**src/rtl/key_filter.sv**
```systemverilog
`default_nettype none
// ============================================================================
//  Module      : key_filter
//  Description : Debounce filter for one mechanical key. The raw key is
//                brought into the clock domain by a two-flop synchronizer.
//                A four-state FSM then accepts a level change only after the
//                new level has held for CNT_MAX consecutive cycles.
//
//  Parameters  : CNT_MAX    - stable cycles needed to accept a change (>= 2)
//                KEY_ACTIVE - raw key_in level that means "pressed"
//
//  Ports       : sys_clk     in   sole clock, rising edge
//                sys_rst     in   synchronous active-high reset
//                key_in      in   raw, bouncing, asynchronous key
//                key_flag    out  one-cycle pulse per accepted press
//                key_release out  one-cycle pulse per accepted release
//                key_state   out  debounced level, 1 = pressed
//                press_cnt   out  8-bit wrapping count of accepted presses
//
//  Revision    : 1.0  initial release
// ============================================================================
module key_filter #(
    parameter int   CNT_MAX    = 999_999,
    parameter logic KEY_ACTIVE = 1'b0
) (
    input  logic       sys_clk,
    input  logic       sys_rst,
    input  logic       key_in,
    output logic       key_flag,
    output logic       key_release,
    output logic       key_state,
    output logic [7:0] press_cnt
);

    localparam int              CNT_W      = $clog2(CNT_MAX + 1);
    localparam logic [CNT_W-1:0] C_CNT_LAST = CNT_W'(CNT_MAX - 1);

    typedef enum logic [1:0] {
        S_IDLE         = 2'd0,
        S_PRESS_FILT   = 2'd1,
        S_DOWN         = 2'd2,
        S_RELEASE_FILT = 2'd3
    } state_t;

    logic             r_sync1;
    logic             r_sync2;
    logic             w_pressed;

    state_t           r_state;
    state_t           w_state_nxt;
    logic [CNT_W-1:0] r_cnt;
    logic [CNT_W-1:0] w_cnt_nxt;
    logic             w_accept_press;
    logic             w_accept_release;

    // ------------------------------------------------------------------
    // Synchronizer. Both flops reset to the released level so that a key
    // held down through reset is seen as a fresh press afterwards.
    // ------------------------------------------------------------------
    always_ff @(posedge sys_clk) begin
        if (sys_rst) begin
            r_sync1 <= ~KEY_ACTIVE;
            r_sync2 <= ~KEY_ACTIVE;
        end else begin
            r_sync1 <= key_in;
            r_sync2 <= r_sync1;
        end
    end

    assign w_pressed = (r_sync2 == KEY_ACTIVE);

    // ------------------------------------------------------------------
    // FSM state and filter counter registers
    // ------------------------------------------------------------------
    always_ff @(posedge sys_clk) begin
        if (sys_rst) begin
            r_state <= S_IDLE;
            r_cnt   <= '0;
        end else begin
            r_state <= w_state_nxt;
            r_cnt   <= w_cnt_nxt;
        end
    end

    // ------------------------------------------------------------------
    // Next-state logic. Any reversion during filtering drops back to the
    // stable state with the counter cleared, so partial counts from a
    // bounce never carry over to the next attempt. The counter stops at
    // C_CNT_LAST and is cleared on acceptance, so it cannot wrap.
    // ------------------------------------------------------------------
    always_comb begin
        w_state_nxt      = r_state;
        w_cnt_nxt        = r_cnt;
        w_accept_press   = 1'b0;
        w_accept_release = 1'b0;
        case (r_state)
            S_IDLE: begin
                if (w_pressed) begin
                    w_state_nxt = S_PRESS_FILT;
                    w_cnt_nxt   = '0;
                end
            end
            S_PRESS_FILT: begin
                if (!w_pressed) begin
                    w_state_nxt = S_IDLE;
                    w_cnt_nxt   = '0;
                end else if (r_cnt == C_CNT_LAST) begin
                    w_state_nxt    = S_DOWN;
                    w_cnt_nxt      = '0;
                    w_accept_press = 1'b1;
                end else begin
                    w_cnt_nxt = r_cnt + 1'b1;
                end
            end
            S_DOWN: begin
                if (!w_pressed) begin
                    w_state_nxt = S_RELEASE_FILT;
                    w_cnt_nxt   = '0;
                end
            end
            S_RELEASE_FILT: begin
                if (w_pressed) begin
                    w_state_nxt = S_DOWN;
                    w_cnt_nxt   = '0;
                end else if (r_cnt == C_CNT_LAST) begin
                    w_state_nxt      = S_IDLE;
                    w_cnt_nxt        = '0;
                    w_accept_release = 1'b1;
                end else begin
                    w_cnt_nxt = r_cnt + 1'b1;
                end
            end
            default: begin
                w_state_nxt = S_IDLE;
                w_cnt_nxt   = '0;
            end
        endcase
    end

    // ------------------------------------------------------------------
    // Registered outputs, updated on the same edge as the accepting
    // transition. Press and release acceptance come from different
    // states, so the two pulses are mutually exclusive by construction.
    // ------------------------------------------------------------------
    always_ff @(posedge sys_clk) begin
        if (sys_rst) begin
            key_flag    <= 1'b0;
            key_release <= 1'b0;
            key_state   <= 1'b0;
            press_cnt   <= 8'd0;
        end else begin
            key_flag    <= w_accept_press;
            key_release <= w_accept_release;
            if (w_accept_press) begin
                key_state <= 1'b1;
                press_cnt <= press_cnt + 8'd1;
            end else if (w_accept_release) begin
                key_state <= 1'b0;
            end
        end
    end

endmodule
`default_nettype wire

```
**config.mk**
```make
export PLATFORM = ihp-sg13g2
export DESIGN_NAME = key_filter
export DESIGN_NICKNAME = d
export VERILOG_FILES = /design/src/rtl/key_filter.sv
export SDC_FILE = /design/constraint.sdc
export NUM_CORES = 1
export LEC_CHECK = 0
export BUFFER_PORTS_ARGS = -buffer_cell sg13g2_buf_2
export CAP_MARGIN = 20
export CORE_MARGIN = 20
export CORE_UTILIZATION = 27
export CTS_CLUSTER_DIAMETER = 120
export CTS_CLUSTER_SIZE = 6
export DETAILED_ROUTE_END_ITERATION = 16
export GPL_TIMING_DRIVEN = 0
export PLACE_DENSITY = 0.41
export SLEW_MARGIN = 10
export SYNTH_ARGS = -nofsm -noshare
export SYNTH_HDL_FRONTEND = slang
export SYNTH_SLANG_ARGS = --single-unit
```
**constraint.sdc**
```tcl
create_clock -name sys_clk -period 3.2 [get_ports sys_clk]
set_input_delay 0.8 -clock sys_clk [delete_from_list [all_inputs] [get_ports sys_clk]]
set_output_delay 0.8 -clock sys_clk [all_outputs]
set_load 0.05 [all_outputs]
```
**ihp-sg13g2_excerpts/config.mk**
```make
# From ihp-sg13g2/config.mk (excerpt)
# A value set with ?= is a default, which the design's own settings replace.
export DONT_USE_CELLS += \
sg13g2_lgcp_1 \
sg13g2_sighold \
sg13g2_slgcp_1 \
sg13g2_dfrbp_2
export IO_PLACER_V ?= Metal2
export IO_PLACER_H ?= Metal3
export CORE_MARGIN ?= 17.5
export PLACE_DENSITY ?= 0.65
export MIN_ROUTING_LAYER    ?= Metal2
export MAX_ROUTING_LAYER    ?= Metal5
```
**ihp-sg13g2_excerpts/tech.lef**
```lef
# From ihp-sg13g2/lef/sg13g2_tech.lef (excerpt)
LAYER Metal2
  TYPE ROUTING ;
  DIRECTION VERTICAL ;
  PITCH 0.48 ;
  WIDTH 0.20 ;
END Metal2
LAYER Metal3
  TYPE ROUTING ;
  DIRECTION HORIZONTAL ;
  PITCH 0.42 ;
  WIDTH 0.20 ;
END Metal3
LAYER Metal4
  TYPE ROUTING ;
  DIRECTION VERTICAL ;
  PITCH 0.48 ;
  WIDTH 0.20 ;
END Metal4
LAYER Metal5
  TYPE ROUTING ;
  DIRECTION HORIZONTAL ;
  PITCH 0.42 ;
  WIDTH 0.20 ;
END Metal5
# From ihp-sg13g2/lef/sg13g2_stdcell.lef (excerpt)
SITE CoreSite
  CLASS CORE ;
  SIZE 0.48 BY 3.78 ;
END CoreSite
```
**ihp-sg13g2_excerpts/setRC.tcl**
```tcl
# From ihp-sg13g2/setRC.tcl (excerpt)
# kohm/um and pF/um, for estimates until the routed wires are extracted.
set_layer_rc -layer Metal2 -resistance 2.53519E-03 -capacitance 1.69121E-04
set_layer_rc -layer Metal3 -resistance 1.54329E-03 -capacitance 1.82832E-04
set_layer_rc -layer Metal4 -resistance 6.31424E-04 -capacitance 1.66454E-04
set_layer_rc -layer Metal5 -resistance 6.84051E-04 -capacitance 8.57431E-05
set_wire_rc -signal -resistance 2.07259E-03 -capacitance 1.73072E-04
set_wire_rc -clock -resistance 2.48603E-03 -capacitance 1.44812E-04
```
**ihp-sg13g2_excerpts/cells.lib**
```liberty
/* Excerpt of the cell library that the flow read, with its values unchanged. Cells: for some kinds
   of gate, the type with the most instances after synthesis of run 1. It also covers part of the
   worst setup path after synthesis of run 1. Some of that path's arcs have their delay table, in
   full. Other cells, attributes and tables are omitted. */
/* ihp-sg13g2/lib/sg13g2_stdcell_typ_1p20V_25C.lib */
library (sg13g2_stdcell_typ_1p20V_25C) {
  delay_model : table_lookup;
  capacitive_load_unit (1,pf);
  leakage_power_unit : "1pW";
  time_unit : "1ns";
  voltage_unit : "1V";
  input_threshold_pct_fall : 50;
  input_threshold_pct_rise : 50;
  nom_temperature : 25;
  nom_voltage : 1.2;
  output_threshold_pct_fall : 50;
  output_threshold_pct_rise : 50;
  slew_lower_threshold_pct_fall : 20;
  slew_lower_threshold_pct_rise : 20;
  slew_upper_threshold_pct_fall : 80;
  slew_upper_threshold_pct_rise : 80;
  operating_conditions (sg13g2_stdcell_typ_1p20V_25C) {
    process : 1;
    temperature : 25;
    voltage : 1.2;
  }
  lu_table_template (TIMING_DELAY_7x7ds1) {
    variable_1 : input_net_transition;
    variable_2 : total_output_net_capacitance;
  }
  cell (sg13g2_buf_1) {
    area : 7.2576;
    pin (X) {
      direction : "output";
      function : "A";
      timing () {
        related_pin : "A";
        timing_sense : positive_unate;
        timing_type : combinational;
        cell_rise (TIMING_DELAY_7x7ds1) {
          index_1 ("0.0186, 0.0966, 0.174, 0.3294, 0.6408, 1.263, 2.5074");
          index_2 ("0.001, 0.0234, 0.039, 0.0648, 0.108, 0.18, 0.3");
          values ( \
            "0.0497009, 0.115315, 0.158891, 0.230819, 0.350969, 0.551218, 0.884669", \
            "0.0829743, 0.149228, 0.192875, 0.26469, 0.385024, 0.585176, 0.91895", \
            "0.103788, 0.170779, 0.214343, 0.286279, 0.406452, 0.606907, 0.940268", \
            "0.132908, 0.202704, 0.246186, 0.317797, 0.437829, 0.63809, 0.971759", \
            "0.172056, 0.249008, 0.292117, 0.363637, 0.483223, 0.683356, 1.01661", \
            "0.224761, 0.315172, 0.358203, 0.429152, 0.5489, 0.747993, 1.08054", \
            "0.295565, 0.406667, 0.45348, 0.525325, 0.64542, 0.845755, 1.1786" \
          );
        }
      }
    }
    pin (A) {
      direction : "input";
      capacitance : 0.00226339;
    }
  }
  cell (sg13g2_dfrbpq_1) {
    area : 48.9888;
    cell_leakage_power : 510.516;
    pin (Q) {
      direction : "output";
      function : "IQ";
    }
    pin (CLK) {
      direction : "input";
      capacitance : 0.00276968;
    }
    pin (D) {
      direction : "input";
      capacitance : 0.00141962;
    }
    pin (RESET_B) {
      direction : "input";
      capacitance : 0.00508666;
    }
    ff (IQ,IQN) {
      clear : "RESET_B'";
      clocked_on : "CLK";
      next_state : "D";
    }
  }
  cell (sg13g2_mux2_1) {
    area : 18.144;
    pin (X) {
      direction : "output";
      function : "(!S*A0)+(S*A1)";
      timing () {
        related_pin : "A1";
        timing_sense : positive_unate;
        timing_type : combinational;
        cell_fall (TIMING_DELAY_7x7ds1) {
          index_1 ("0.0186, 0.0966, 0.174, 0.3294, 0.6408, 1.263, 2.5074");
          index_2 ("0.001, 0.0234, 0.039, 0.0648, 0.108, 0.18, 0.3");
          values ( \
            "0.0969935, 0.171768, 0.209285, 0.267736, 0.364094, 0.52397, 0.790293", \
            "0.128675, 0.204437, 0.242149, 0.300674, 0.397011, 0.557194, 0.823168", \
            "0.152699, 0.230586, 0.268573, 0.327502, 0.423945, 0.58401, 0.850178", \
            "0.188545, 0.271794, 0.310339, 0.370033, 0.467021, 0.627078, 0.893433", \
            "0.239042, 0.332715, 0.372456, 0.432614, 0.529993, 0.690466, 0.957403", \
            "0.306832, 0.41617, 0.459313, 0.521213, 0.618894, 0.779639, 1.04617", \
            "0.400154, 0.532625, 0.581955, 0.649399, 0.748703, 0.910653, 1.17651" \
          );
        }
      }
    }
    pin (A0) {
      direction : "input";
      capacitance : 0.00278055;
    }
    pin (A1) {
      direction : "input";
      capacitance : 0.00288461;
    }
    pin (S) {
      direction : "input";
      capacitance : 0.00505031;
    }
  }
  cell (sg13g2_nor2_1) {
    area : 7.2576;
    cell_leakage_power : 82.9235;
    pin (Y) {
      direction : "output";
      function : "!(A+B)";
      timing () {
        related_pin : "B";
        timing_sense : negative_unate;
        timing_type : combinational;
        cell_fall (TIMING_DELAY_7x7ds1) {
          index_1 ("0.0186, 0.0966, 0.174, 0.3294, 0.6408, 1.263, 2.5074");
          index_2 ("0.001, 0.0234, 0.039, 0.0648, 0.108, 0.18, 0.3");
          values ( \
            "0.0219387, 0.0737406, 0.108211, 0.165142, 0.260506, 0.419373, 0.68405", \
            "0.0431965, 0.119781, 0.157191, 0.215366, 0.310773, 0.469518, 0.734276", \
            "0.0545436, 0.154157, 0.198188, 0.261703, 0.359724, 0.518755, 0.783124", \
            "0.0688692, 0.205559, 0.262306, 0.339533, 0.449556, 0.615191, 0.880689", \
            "0.0873237, 0.280785, 0.358076, 0.459941, 0.597672, 0.790102, 1.0737", \
            "0.10902, 0.384406, 0.495475, 0.63532, 0.822689, 1.06863, 1.40788", \
            "0.131103, 0.515321, 0.67762, 0.882984, 1.14255, 1.48329, 1.92656" \
          );
        }
      }
    }
    pin (A) {
      direction : "input";
      capacitance : 0.00304068;
    }
    pin (B) {
      direction : "input";
      capacitance : 0.00291906;
    }
  }
  cell (sg13g2_xnor2_1) {
    area : 14.5152;
    cell_leakage_power : 194.767;
    pin (Y) {
      direction : "output";
      function : "!(A^B)";
    }
    pin (A) {
      direction : "input";
      capacitance : 0.00562179;
    }
    pin (B) {
      direction : "input";
      capacitance : 0.00508831;
    }
  }
}
```
== Word-level counts from Yosys, hierarchy flattened ==
Index checks and enable logic that the tools add are counted.

* Register bits: 35
* Input port bits: 3
* Word-level logic and storage cells: 42
* Output and inout port bits: 11

* Equality and inequality tests: 8
* Reduce and logical (&&, ||, !) cells: 4
* Muxes and demuxes: 20
* $add $sub $neg: 2

{| class="wikitable"
|+ Operators by type and width
! operator !! number
|-
| $mux W20 || 5
|-
| $pmux W20 S4 || 1
|-
| $add A20 B1 Y20 const B || 1
|-
| $eq A20 B20 Y1 const B || 1
|-
| $mux W2 || 6
|-
| $add A8 B1 Y8 const B || 1
|-
| $pmux W2 S4 || 1
|-
| $mux W1 || 7
|-
| $ne A3 B3 Y1 const B || 2
|-
| $eq A2 B2 Y1 const B || 2
|-
| $ne A2 B2 Y1 const B || 2
|-
| $reduce_and A4 Y1 || 1
|-
| $eq A2 B1 Y1 const B || 1
|-
| $logic_not A2 Y1 || 1
|-
| $reduce_and A2 Y1 || 1
|-
| $reduce_bool A2 Y1 || 1
|}

== Logic depth before layout (Yosys ltp) ==
Gate-level depths: netlist of run 1.

* Depth in word-level cells: 6
* Depth in mapped cells: 6
* Depth with buffers taken out: 5

== Worst setup path after synthesis of run 1 ==
OpenSTA, ideal clock, no wires.

* Path type: in2reg
* Start point: in sys_rst
* End point: reg press_cnt[1]
* Buffers on the path: 2
* Path slack: 1.869 ns
* Library setup time: 0.122 ns
* Cell stages on the path: 4
* Data required time: 3.078 ns
* Arrival time: 1.209 ns
* Path through: buf_1 buf_1 nor2_1 mux2_1

{| class="wikitable"
|+ RTL lines
! what !! line !! source
|-
| from (decl) || 27 || <nowiki>input logic sys_rst,</nowiki>
|-
| to (signal assigned) || 156 || <nowiki>press_cnt <= press_cnt + 8'd1;</nowiki>
|-
| to (decl) || 32 || <nowiki>output logic [7:0] press_cnt</nowiki>
|}

== Worst setup path in the final report of run 1 ==
* Start point: reg press_cnt[0]
* End point: out press_cnt[0]

No word-level cell between the ends.

== Cells and area after synthesis of run 1, for the excerpt's cell types ==
{| class="wikitable"
|+ Instances and area
! cell type !! number !! total area (µm²)
|-
| dfrbpq_1 || 35 || 1,714.6
|-
| nor2_1 || 24 || 174.2
|-
| xnor2_1 || 13 || 188.7
|-
| buf_1 || 11 || 79.8
|-
| mux2_1 || 5 || 90.7
|-
| other types (23) || 120 || 1,181.2
|-
| total || 208 || 3,429.2
|}

== Cell delays on the worst setup path before layout of run 1 ==
OpenSTA, ideal clock, no wires.

* Path type: in2reg
* Arrival at the input port: 0.8000 ns

{| class="wikitable"
|+ Arcs
! cell type !! timing arc !! edges !! slew at the input (ns) !! fanout !! load capacitance (pF) !! arc delay (ns) !! arrival at the output (ns)
|-
| buf_1 || A to X || rise to rise || 0.0000 || 6 || 0.0158 || 0.0850 || 0.8850
|-
| buf_1 || A to X || rise to rise || 0.0731 || 10 || 0.0289 || 0.1543 || 1.0393
|-
| nor2_1 || B to Y || rise to fall || 0.1260 || 1 || 0.0028 || 0.0545 || 1.0938
|-
| mux2_1 || A1 to X || fall to fall || 0.0595 || 1 || 0.0014 || 0.1150 || 1.2089
|}

* Arrival time: 1.2089 ns
* Data required time: 3.0780 ns
* Path slack: 1.8691 ns

==> run_results.csv, run 1 <==
group,metric,value,unit
outcome,status,"complete, no violations",
logic_synthesis,syn_area_per_cell,16.5,sq um
logic_synthesis,ys_ff_latch,35,
clock_network,clock-sinks,35,
clock_network,cts_made_buffers,9,
clock_network,post_cts_resized,0,
clock_network,cts-htree-levels,3,
floorplanning,core.rowCount,29,
hold_path,hp-class,"register to register",
logic_synthesis,ys_seq_area_share,50.0,%
cells_and_area,final_util,32.3,%
pwr,leakage,523,nW
clock_network,hold_buffers,0,
floorplanning,start_util,27.9,%
route,drc_errors,0,
timing,totalNegativeSetupSlack,0,ps
floorplanning,ios,14,
route,first_pass_iters,4,
timing,skew,4.56,ps
run,maxCapViolations,0,
setup_path,cpPeakStageDelay,240,ps
placement,portBuffers,12,
hold_path,min_from,"r_sync1",
setup_path,cp.required,2400,ps
cells_and_area,area_growth,16.0,%
setup_path,critPathLaunchType,"register",
cells_and_area,finalNetCount,273,
setup_path,crit_type,"register to output port",
cells_and_area,layout_common_cells,"dfrbpq_1 (35), tiehi (35), nor2_1 (24)",
setup_path,path_max_fanout,6,
clock_network,post-cts-setup-buffer-count,0,
route,vias,1484,
setup_path,cp_top_family,"flip-flops",
grt,grt_pass1_wl,9570,microns
timing,drv_fanout,0,
floorplanning,die_area,23300,sq um
route,post_drt_wl_per_cell,21.6,microns
grt,use_metal2,9.06,%
setup_path,cp_num_buf_inv,1,
route,ant_nets,0,
timing,slew-limit-headroom,86.0,%
pwr,p_sw,135,uW
timing,finalCritPeriodShare,45.1,%
logic_synthesis,ys_types,28,
setup_path,cp-end-kind,"output port",
floorplanning,taps,0,
setup_path,cp-startpoint,"press_cnt[0]",
placement,gp_congestion,0.459,
timing,fmax,693,MHz
grt,metal4_usage,0,%
clock_network,clk_pin_slew,40,ps
grt,grt_use_metal3,6.06,%
grt,gr-total-overflow,0,
grt,antenna_found_initial,0,
route,vias_per_cell,5.44,
clock_network,cts_tree,"done",
route,drtIter0Drc,36,
clock_network,cts_root_buf,"buf_4",
grt,busiest_layer,"Metal2",
logic_synthesis,yosysWarnings,1,
floorplanning,die_w,153,microns
timing,rsz0062_at_grt,"false",
clock_network,clock_path_buffers,2,
cells_and_area,drive_above_1_share,10.3,%
timing,hold_viol_final,0,
pwr,clkPwrFrac,26.3,%
grt,grt_start_max_net_pins,9,
pwr,irDropWorstVdd,1.28,mV
logic_synthesis,synth_area,3430,sq um
logic_synthesis,postSynthCellCount,208,
cells_and_area,n_antenna_cell,0,
cells_and_area,instances_no_fill,273,
timing,setup_viol,0,
clock_network,clk-insertion-delay-late,230,ps
floorplanning,chipHeight,153,microns
route,wl,5900,microns
setup_path,critPathArrivalTime,640,ps
pwr,pwr_density_cell,212,nW/um^2
grt,grt_pass1_vias,1583,
timing,period_needed,1440,ps
grt,grt_usage,3.69,%
pwr,internal_power,706,uW
pwr,combPwrFrac,3.3,%
setup_path,cp_slowest_cell,"dfrbpq_1",
placement,dp_cells,259,
cells_and_area,fill_cells,859,
setup_path,reg2reg_from,"r_cnt[9]",
placement,dp_hpwl,4350,microns
timing,final_max_slew_viol_count,0,
pwr,swShare,16.1,%
pwr,seqPwrFrac,70.4,%
setup_path,path_cells,"buf_2",
pwr,p_total,842,uW
floorplanning,coreArea,12300,sq um
timing,tightest_slew,352,ps
## flip-flops by register name (all words and copies together) (netlist names)
name	count
key_flag	1
key_release	1
key_state	1
press_cnt	8
r_cnt	20
r_state	2
r_sync1	1
r_sync2	1
## synth_stat cells
library cell	n	area, sq um
dfrbpq_1	35	1710
nor2_1	24	174
nor3_1	18	163
nand4_1	13	142
xnor2_1	13	189
buf_1	11	79.8
nand2_1	11	79.8
inv_1	9	49.0
nor2b_1	9	81.6
and2_1	8	72.6
a21oi_1	7	63.5
nand3_1	7	63.5
o21ai_1	6	54.4
xor2_1	6	87.1
mux2_1	5	90.7
nor4_1	5	54.4
nor3_2	4	65.3
or2_1	4	36.3
or3_1	3	38.1
and4_1	2	29.0
a21oi_2	1	14.5
and3_1	1	12.7
buf_2	1	9.07
nand2b_1	1	9.07
nand3b_1	1	12.7
nor4_2	1	21.8
or4_1	1	14.5
tiehi	1	7.26
## layer usage
metal | up-vias | routed length, microns
Metal3 | 10 | 2710
Metal4 | 0 | 69
Metal1 | 834 | -
Metal5 | - | 0
Metal2 | 640 | 3130
## cells by family after synthesis
logic type	Yosys count	synth area share [%]
simple gates	113	31.2
flops	35	50.0
buf+inv	21	4.02
xor+xnor	19	8.04
compound gates	14	3.86
mux	5	2.65
other cells	1	0.212
## stage by stage
stage	setup slack (ps)	hold slack, ps	area, sq um
3_3_place_gp	1750	282	3780
4_1_cts	1740	300	3980
3_5_place_dp	1670	284	3820
5_1_grt	1690	311	3980
2_1_floorplan	1870	266	3680
6_report	1760	293	3980
## power groups by stage
| stage | sequential, mW | clock, mW | combinational [mW] |
|---|---|---|---|
| after floorplan | 0.602 | 0 | 0.0178 |
| after global routing | 0.592 | 0.249 | 0.0325 |
| after detailed placement | 0.600 | 0 | 0.0283 |
| after CTS | 0.593 | 0.232 | 0.0284 |
| final | 0.593 | 0.221 | 0.0277 |
| after global placement | 0.600 | 0 | 0.0274 |
## final cells by class
class | count | area (sq um) | share of cell area, %
clock inverters | 5 | 27.2 | 0.684
tie cells | 35 | 254 | 6.38
multi-input cells | 151 | 1570 | 39.4
inverters | 9 | 49.0 | 1.23
repair buffers | 17 | 145 | 3.65
clock buffers | 9 | 131 | 3.28
plain buffers | 12 | 88.9 | 2.23
flip-flops and latches | 35 | 1710 | 43.1
## worst paths after layout
kind	endpoint	slack, ps	depth (start not counted)
hold / removal	r_sync2	290	1
setup reg to reg	r_cnt[18]	1830	5
hold reg to reg	r_sync2	290	1
setup / recovery	press_cnt[0]	1760	1
No activity file was read; power rests on OpenSTA's default activity.
==> run 2: changes to the inputs <==
clock period = 1.45 ns   (was 3.2 ns; I/O delays follow)
==> run 2 against run 1 <==
Net effect: non-clock buffer count increased by 5; critical path depth is 6 higher; register-to-register slack lost 1700 ps; largest power group unchanged; highest routed layer unchanged.
==> run_results.csv, run 2 (synthesis gave the netlist of run 1 again) <==
group,metric,value,unit
outcome,status,"complete, no violations",
pwr,irDropWorstVdd,2.91,mV
cells_and_area,top_regs,"r_cnt (20), press_cnt (8), r_state (2)",
placement,portBuffers,12,
grt,use_metal2,9.06,%
route,vias_per_cell,5.50,
pwr,combPwrFrac,3.4,%
pwr,internal_power,1.56,mW
floorplanning,start_util,27.9,%
setup_path,ff2ff_setup_slack,130,ps
grt,metal4_usage,0,%
timing,drv_fanout,0,
route,wl_metal3,2760,microns
grt,grt_pass1_vias,1583,
placement,dp_cells,259,
route,post_drt_wl_per_cell,21.2,microns
floorplanning,taps,0,
floorplanning,die_area,23300,sq um
timing,period_needed,1320,ps
pwr,pwr_density_cell,460,nW/um^2
pwr,swShare,16.0,%
route,wl,5900,microns
grt,antenna_found_initial,0,
clock_network,clock_path_buffers,2,
setup_path,cpPeakStageDelay,220,ps
timing,tightest_slew,275,ps
timing,hold_viol_final,0,
placement,dp_hpwl,4350,microns
grt,grt_pass1_wl,9570,microns
placement,gp_congestion,0.459,
setup_path,path_cells,"nor2_1 > and4_1 > nand3_1 > buf_1 > a21oi_2 > buf_2 > nor3_1",
timing,setup_viol,0,
cells_and_area,finalNetCount,278,
cells_and_area,instances_no_fill,278,
setup_path,critPathLaunchType,"register",
timing,finalCritPeriodShare,91.0,%
route,drtIter0Drc,37,
route,first_pass_iters,4,
clock_network,cts_root_buf,"buf_4",
pwr,clkPwrFrac,26.1,%
run,maxCapViolations,0,
clock_network,clk-insertion-delay-late,220,ps
clock_network,hold_buffers,0,
setup_path,cp_slowest_cell,"dfrbpq_1",
route,metal4_length,82,microns
route,metal2Wirelength,3060,microns
route,ant_nets,0,
floorplanning,core.rowCount,29,
floorplanning,die_w,153,microns
setup_path,reg2reg_from,"r_cnt[7]",
setup_path,cp_top_family,"simple AND/OR/NAND/NOR gates",
grt,grt_usage,3.69,%
setup_path,path_max_fanout,8,
cells_and_area,drive_above_1_share,11.5,%
pwr,seqPwrFrac,70.5,%
clock_network,cts-htree-levels,3,
setup_path,cp-end-kind,"register",
cells_and_area,layout_common_cells,"dfrbpq_1 (35), tiehi (35), nor2_1 (24)",
grt,grt_use_metal3,6.06,%
pwr,leakage,519,nW
route,drc_errors,0,
timing,final_max_slew_viol_count,0,
setup_path,cp.required,1550,ps
setup_path,critPathCapture,"r_cnt[3]",
timing,slew-limit-headroom,89.0,%
clock_network,clk_pin_slew,40,ps
setup_path,crit_type,"register to register",
setup_path,critPathArrivalTime,1420,ps
pwr,p_sw,297,uW
floorplanning,ios,14,
hold_path,hp-class,"register to register",
floorplanning,coreArea,12300,sq um
setup_path,crit_cells,7,
cells_and_area,regMostFlops,"r_cnt",
grt,gr-total-overflow,0,
cells_and_area,design_area,4040,sq um
clock_network,clock-sinks,35,
timing,skew,4.28,ps
setup_path,rr_worst_depth,7,
placement,placed_cell_area,3820,sq um
cells_and_area,area_growth,17.7,%
cells_and_area,largest_reg_flops,20,
clock_network,cts_made_buffers,9,
setup_path,cp_num_buf_inv,2,
timing,rsz0062_at_grt,"false",
grt,busiest_layer,"Metal2",
setup_path,cp-startpoint,"r_cnt[7]",
floorplanning,chipHeight,153,microns
grt,grt_start_max_net_pins,9,
cells_and_area,n_antenna_cell,0,
clock_network,cts_tree,"done",
setup_path,r2r_end,"r_cnt[3]",
timing,totalNegativeSetupSlack,0,ps
timing,fmax,758,MHz
route,vias,1529,
==> run 2: changes by cell type in the layout (fill, tap and decap cells not counted), sizes merged <==
cell,change
buf,+5
==> run 2: metal layers <==
layer	vias to the layer above	share of wire, %
Metal3	19	47
Metal5	-	0
Metal4	0	1.4
Metal1	841	-
Metal2	669	52
==> run 2: timing repair <==
| action | 4_1_cts | 5_1_grt |
|---|---|---|
| setup buffers | 0 | 5 |
| hold endpoints to repair | 0 | 0 |
| endpoints found under the setup margin | 0 | 14 |
| resized for setup | 0 | 2 |
==> run 2: worst reg2reg max path, stage by stage, from the launching register on <==
cell and delay (ps):
dfrbpq_1 220, nor2_1 120, and4_1 200, nand3_1 90, buf_1 180, a21oi_2 150
buf_2 170, nor3_1 70
==> run 2: how the worst min path moves through the flow <==
stage                        from      end  slack (ps)  cells past startpoint
after floorplan           r_sync1  r_sync2         270                      1
after detailed placement  r_sync1  r_sync2         280                      1
after global routing       key_in  r_sync1         280                      2
after global placement    r_sync1  r_sync2         280                      1
after CTS                  key_in  r_sync1         290                      2
final                     r_sync1  r_sync2         290                      1
==> run 2: per-stage QoR <==
stage / hold slack [ps] / total power, mW / worst slack (ps) / utilization [%]
2_1_floorplan: 266 / 1.37 / 147 / -
3_3_place_gp: 282 / 1.39 / 64.2 / 30.7
3_5_place_dp: 284 / 1.39 / 74.9 / 31.0
4_1_cts: 286 / 1.88 / 63.1 / 32.3
5_1_grt: 284 / 1.93 / 18.2 / 32.8
6_report: 294 / 1.86 / 131 / 32.8
==> run 2: power groups by stage <==
stage	logic, mW	clock network, mW	registers, mW
final	0.0630	0.485	1.31
after global routing	0.0730	0.548	1.31
after CTS	0.0626	0.511	1.31
after detailed placement	0.0625	0	1.33
after global placement	0.0604	0	1.33
after floorplan	0.0392	0	1.33
==> run 2: cell type report <==
cell class / count / area [sq um]
multi-input cells: 151 / 1580
clock inverters: 5 / 27.2
repair buffers: 22 / 192
fillers: 860 / 8280
clock buffers: 9 / 131
flip-flops and latches: 35 / 1710
plain buffers: 12 / 88.9
tie cells: 35 / 254
inverters: 9 / 49.0
==> run 3: changes to the inputs <==
PLACE_DENSITY = 0.43   (was 0.41)
clock period = 1.2 ns   (was 1.45 ns; I/O delays follow)
==> run 3 against run 2 <==
Net effect: sequential cell count is the same; cell count grew 5.8%; sequential power up 21%; first-iteration DRC count up 78%; maximum frequency up 14%; worst setup slack worse by 91 ps.
==> run_results.csv, run 3 (synthesis gave the netlist of run 1 again) <==
group,metric,value,unit
timing,setup_viol,0,
floorplanning,die_area,23300,sq um
timing,hold_viol_final,0,
cells_and_area,n_antenna_cell,0,
grt,gr-total-overflow,0,
setup_path,reg2reg_from,"r_cnt[6]",
floorplanning,taps,0,
grt,grt_pass1_vias,1592,
grt,grt_usage,3.68,%
timing,slew-limit-headroom,91.3,%
run,maxCapViolations,0,
setup_path,r2r_end,"r_cnt[19]",
route,vias,1546,
timing,final_max_slew_viol_count,0,
cells_and_area,multi_input_area,1650,sq um
timing,skew,3.46,ps
pwr,p_total,2.24,mW
clock_network,clk_pin_slew,40,ps
cells_and_area,largest_reg_flops,20,
clock_network,clock_path_buffers,2,
floorplanning,start_util,27.9,%
cells_and_area,layout_common_cells,"tiehi (35), buf_1 (28), dfrbpq_2 (22)",
cells_and_area,fill_cells,848,
hold_path,hp-class,"input pin to register",
floorplanning,die_w,153,microns
placement,gp_congestion,0.453,
route,drc_errors,0,
floorplanning,coreArea,12300,sq um
route,post_drt_wl_per_cell,20.4,microns
setup_path,cp-startpoint,"r_cnt[6]",
clock_network,cts_tree,"done",
setup_path,crit_type,"register to register",
route,first_pass_iters,4,
pwr,pwr_density_cell,521,nW/um^2
timing,finalCritPeriodShare,96.7,%
cells_and_area,finalNetCount,294,
placement,placed_cell_area,3830,sq um
cells_and_area,top_regs,"r_cnt (20), press_cnt (8), r_state (2)",
setup_path,path_common_cell,"nand4_1",
grt,antenna_found_initial,0,
clock_network,clk-insertion-delay-late,220,ps
cells_and_area,final_common_cell,"tiehi",
route,drtIter0Drc,66,
cells_and_area,drive_above_1_share,25.2,%
setup_path,ff2ff_setup_slack,40,ps
route,ant_nets,0,
pwr,leakage,506,nW
cells_and_area,regArea,1750,sq um
timing,drv_fanout,0,
clock_network,clock-sinks,35,
grt,grt_pass1_wl,9570,microns
setup_path,cpPeakStageDelay,210,ps
placement,dp_hpwl,4290,microns
setup_path,cp-end-kind,"register",
pwr,irDropWorstVdd,3.22,mV
timing,tightest_slew,218,ps
setup_path,path_cells,"nand4_1 > nor4_2 > buf_2 > nand4_1 > xor2_1 > nor3_2",
setup_path,critPathLaunchType,"register",
setup_path,rr_worst_depth,6,
timing,fmax,862,MHz
outcome,status,"complete, no violations",
grt,grt_start_max_net_pins,9,
floorplanning,ios,14,
route,wl,6000,microns
setup_path,path_max_fanout,5,
floorplanning,core.rowCount,29,
cells_and_area,final_util,35.0,%
cells_and_area,area_growth,25.5,%
placement,portBuffers,12,
setup_path,critPathCapture,"r_cnt[19]",
floorplanning,chipHeight,153,microns
setup_path,critPathArrivalTime,1260,ps
hold_path,hold_depth,2,
timing,rsz0062_at_grt,"true",
setup_path,cp_slowest_cell,"dfrbpq_2",
timing,period_needed,1160,ps
clock_network,hold_buffers,0,
clock_network,cts_root_buf,"buf_4",
clock_network,cts-htree-levels,3,
cells_and_area,regMostFlops,"r_cnt",
clock_network,cts_made_buffers,9,
cells_and_area,design_area,4300,sq um
setup_path,cp.required,1300,ps
route,vias_per_cell,5.26,
run 3: cell type report:
class	count	share of cell area (%)
inverters	9	1.14
clock inverters	5	0.632
repair buffers	41	8.22
clock buffers	9	3.04
flip-flops and latches	35	40.8
plain buffers	9	1.85
multi-input cells	151	38.4
tie cells	35	5.90
run 3: how the worst min path moves through the flow:
stage	slack (ps)	end	start
6_report	240	r_sync1	key_in
3_5_place_dp	270	r_sync2	r_sync1
5_1_grt	220	r_sync1	key_in
2_1_floorplan	270	r_sync2	r_sync1
4_1_cts	220	r_sync1	key_in
3_3_place_gp	280	r_sync2	r_sync1
run 3: power by group:
group | total (mW) | internal, mW | switching (mW)
Sequential | 1.59 | 1.58 | 0.00433
Combinational | 0.0837 | 0.0241 | 0.0595
Clock | 0.574 | 0.287 | 0.286
run 3: critical path, delay by kind of cell, from the launching register on:
| kind | cells | cell delay [ps] |
|---|---|---|
| flip-flops | 1 | 210 |
| buffers and inverters | 1 | 130 |
| AND/OR/NAND/NOR | 4 | 550 |
| XOR/XNOR | 1 | 140 |
run 3: through the flow:
step                      hold slack, ps  setup slack [ps]  instances  TNS, ps
after floorplan                      266              26.2        242        0
after global placement               278              -160        254    -2070
after detailed placement             275              -172        259    -2740
after CTS                            224             -3.06        281    -3.06
after global routing                 218             -36.1        294    -69.9
final                                242              40.0        294        0
run 3: what timing repair did:
action	in CTS	in global routing
setup buffers	9	15
endpoints found under the setup margin	28	27
pin swaps	7	12
resized for setup	19	25
run 3: routing by layer:
metal | routed length, microns | up-vias | track usage, %
Metal1 | - | 876 | -
Metal2 | 3130 | 654 | 8.79
Metal3 | 2720 | 16 | 6.24
Metal4 | 155 | 0 | 0
Metal5 | 0 | - | 0
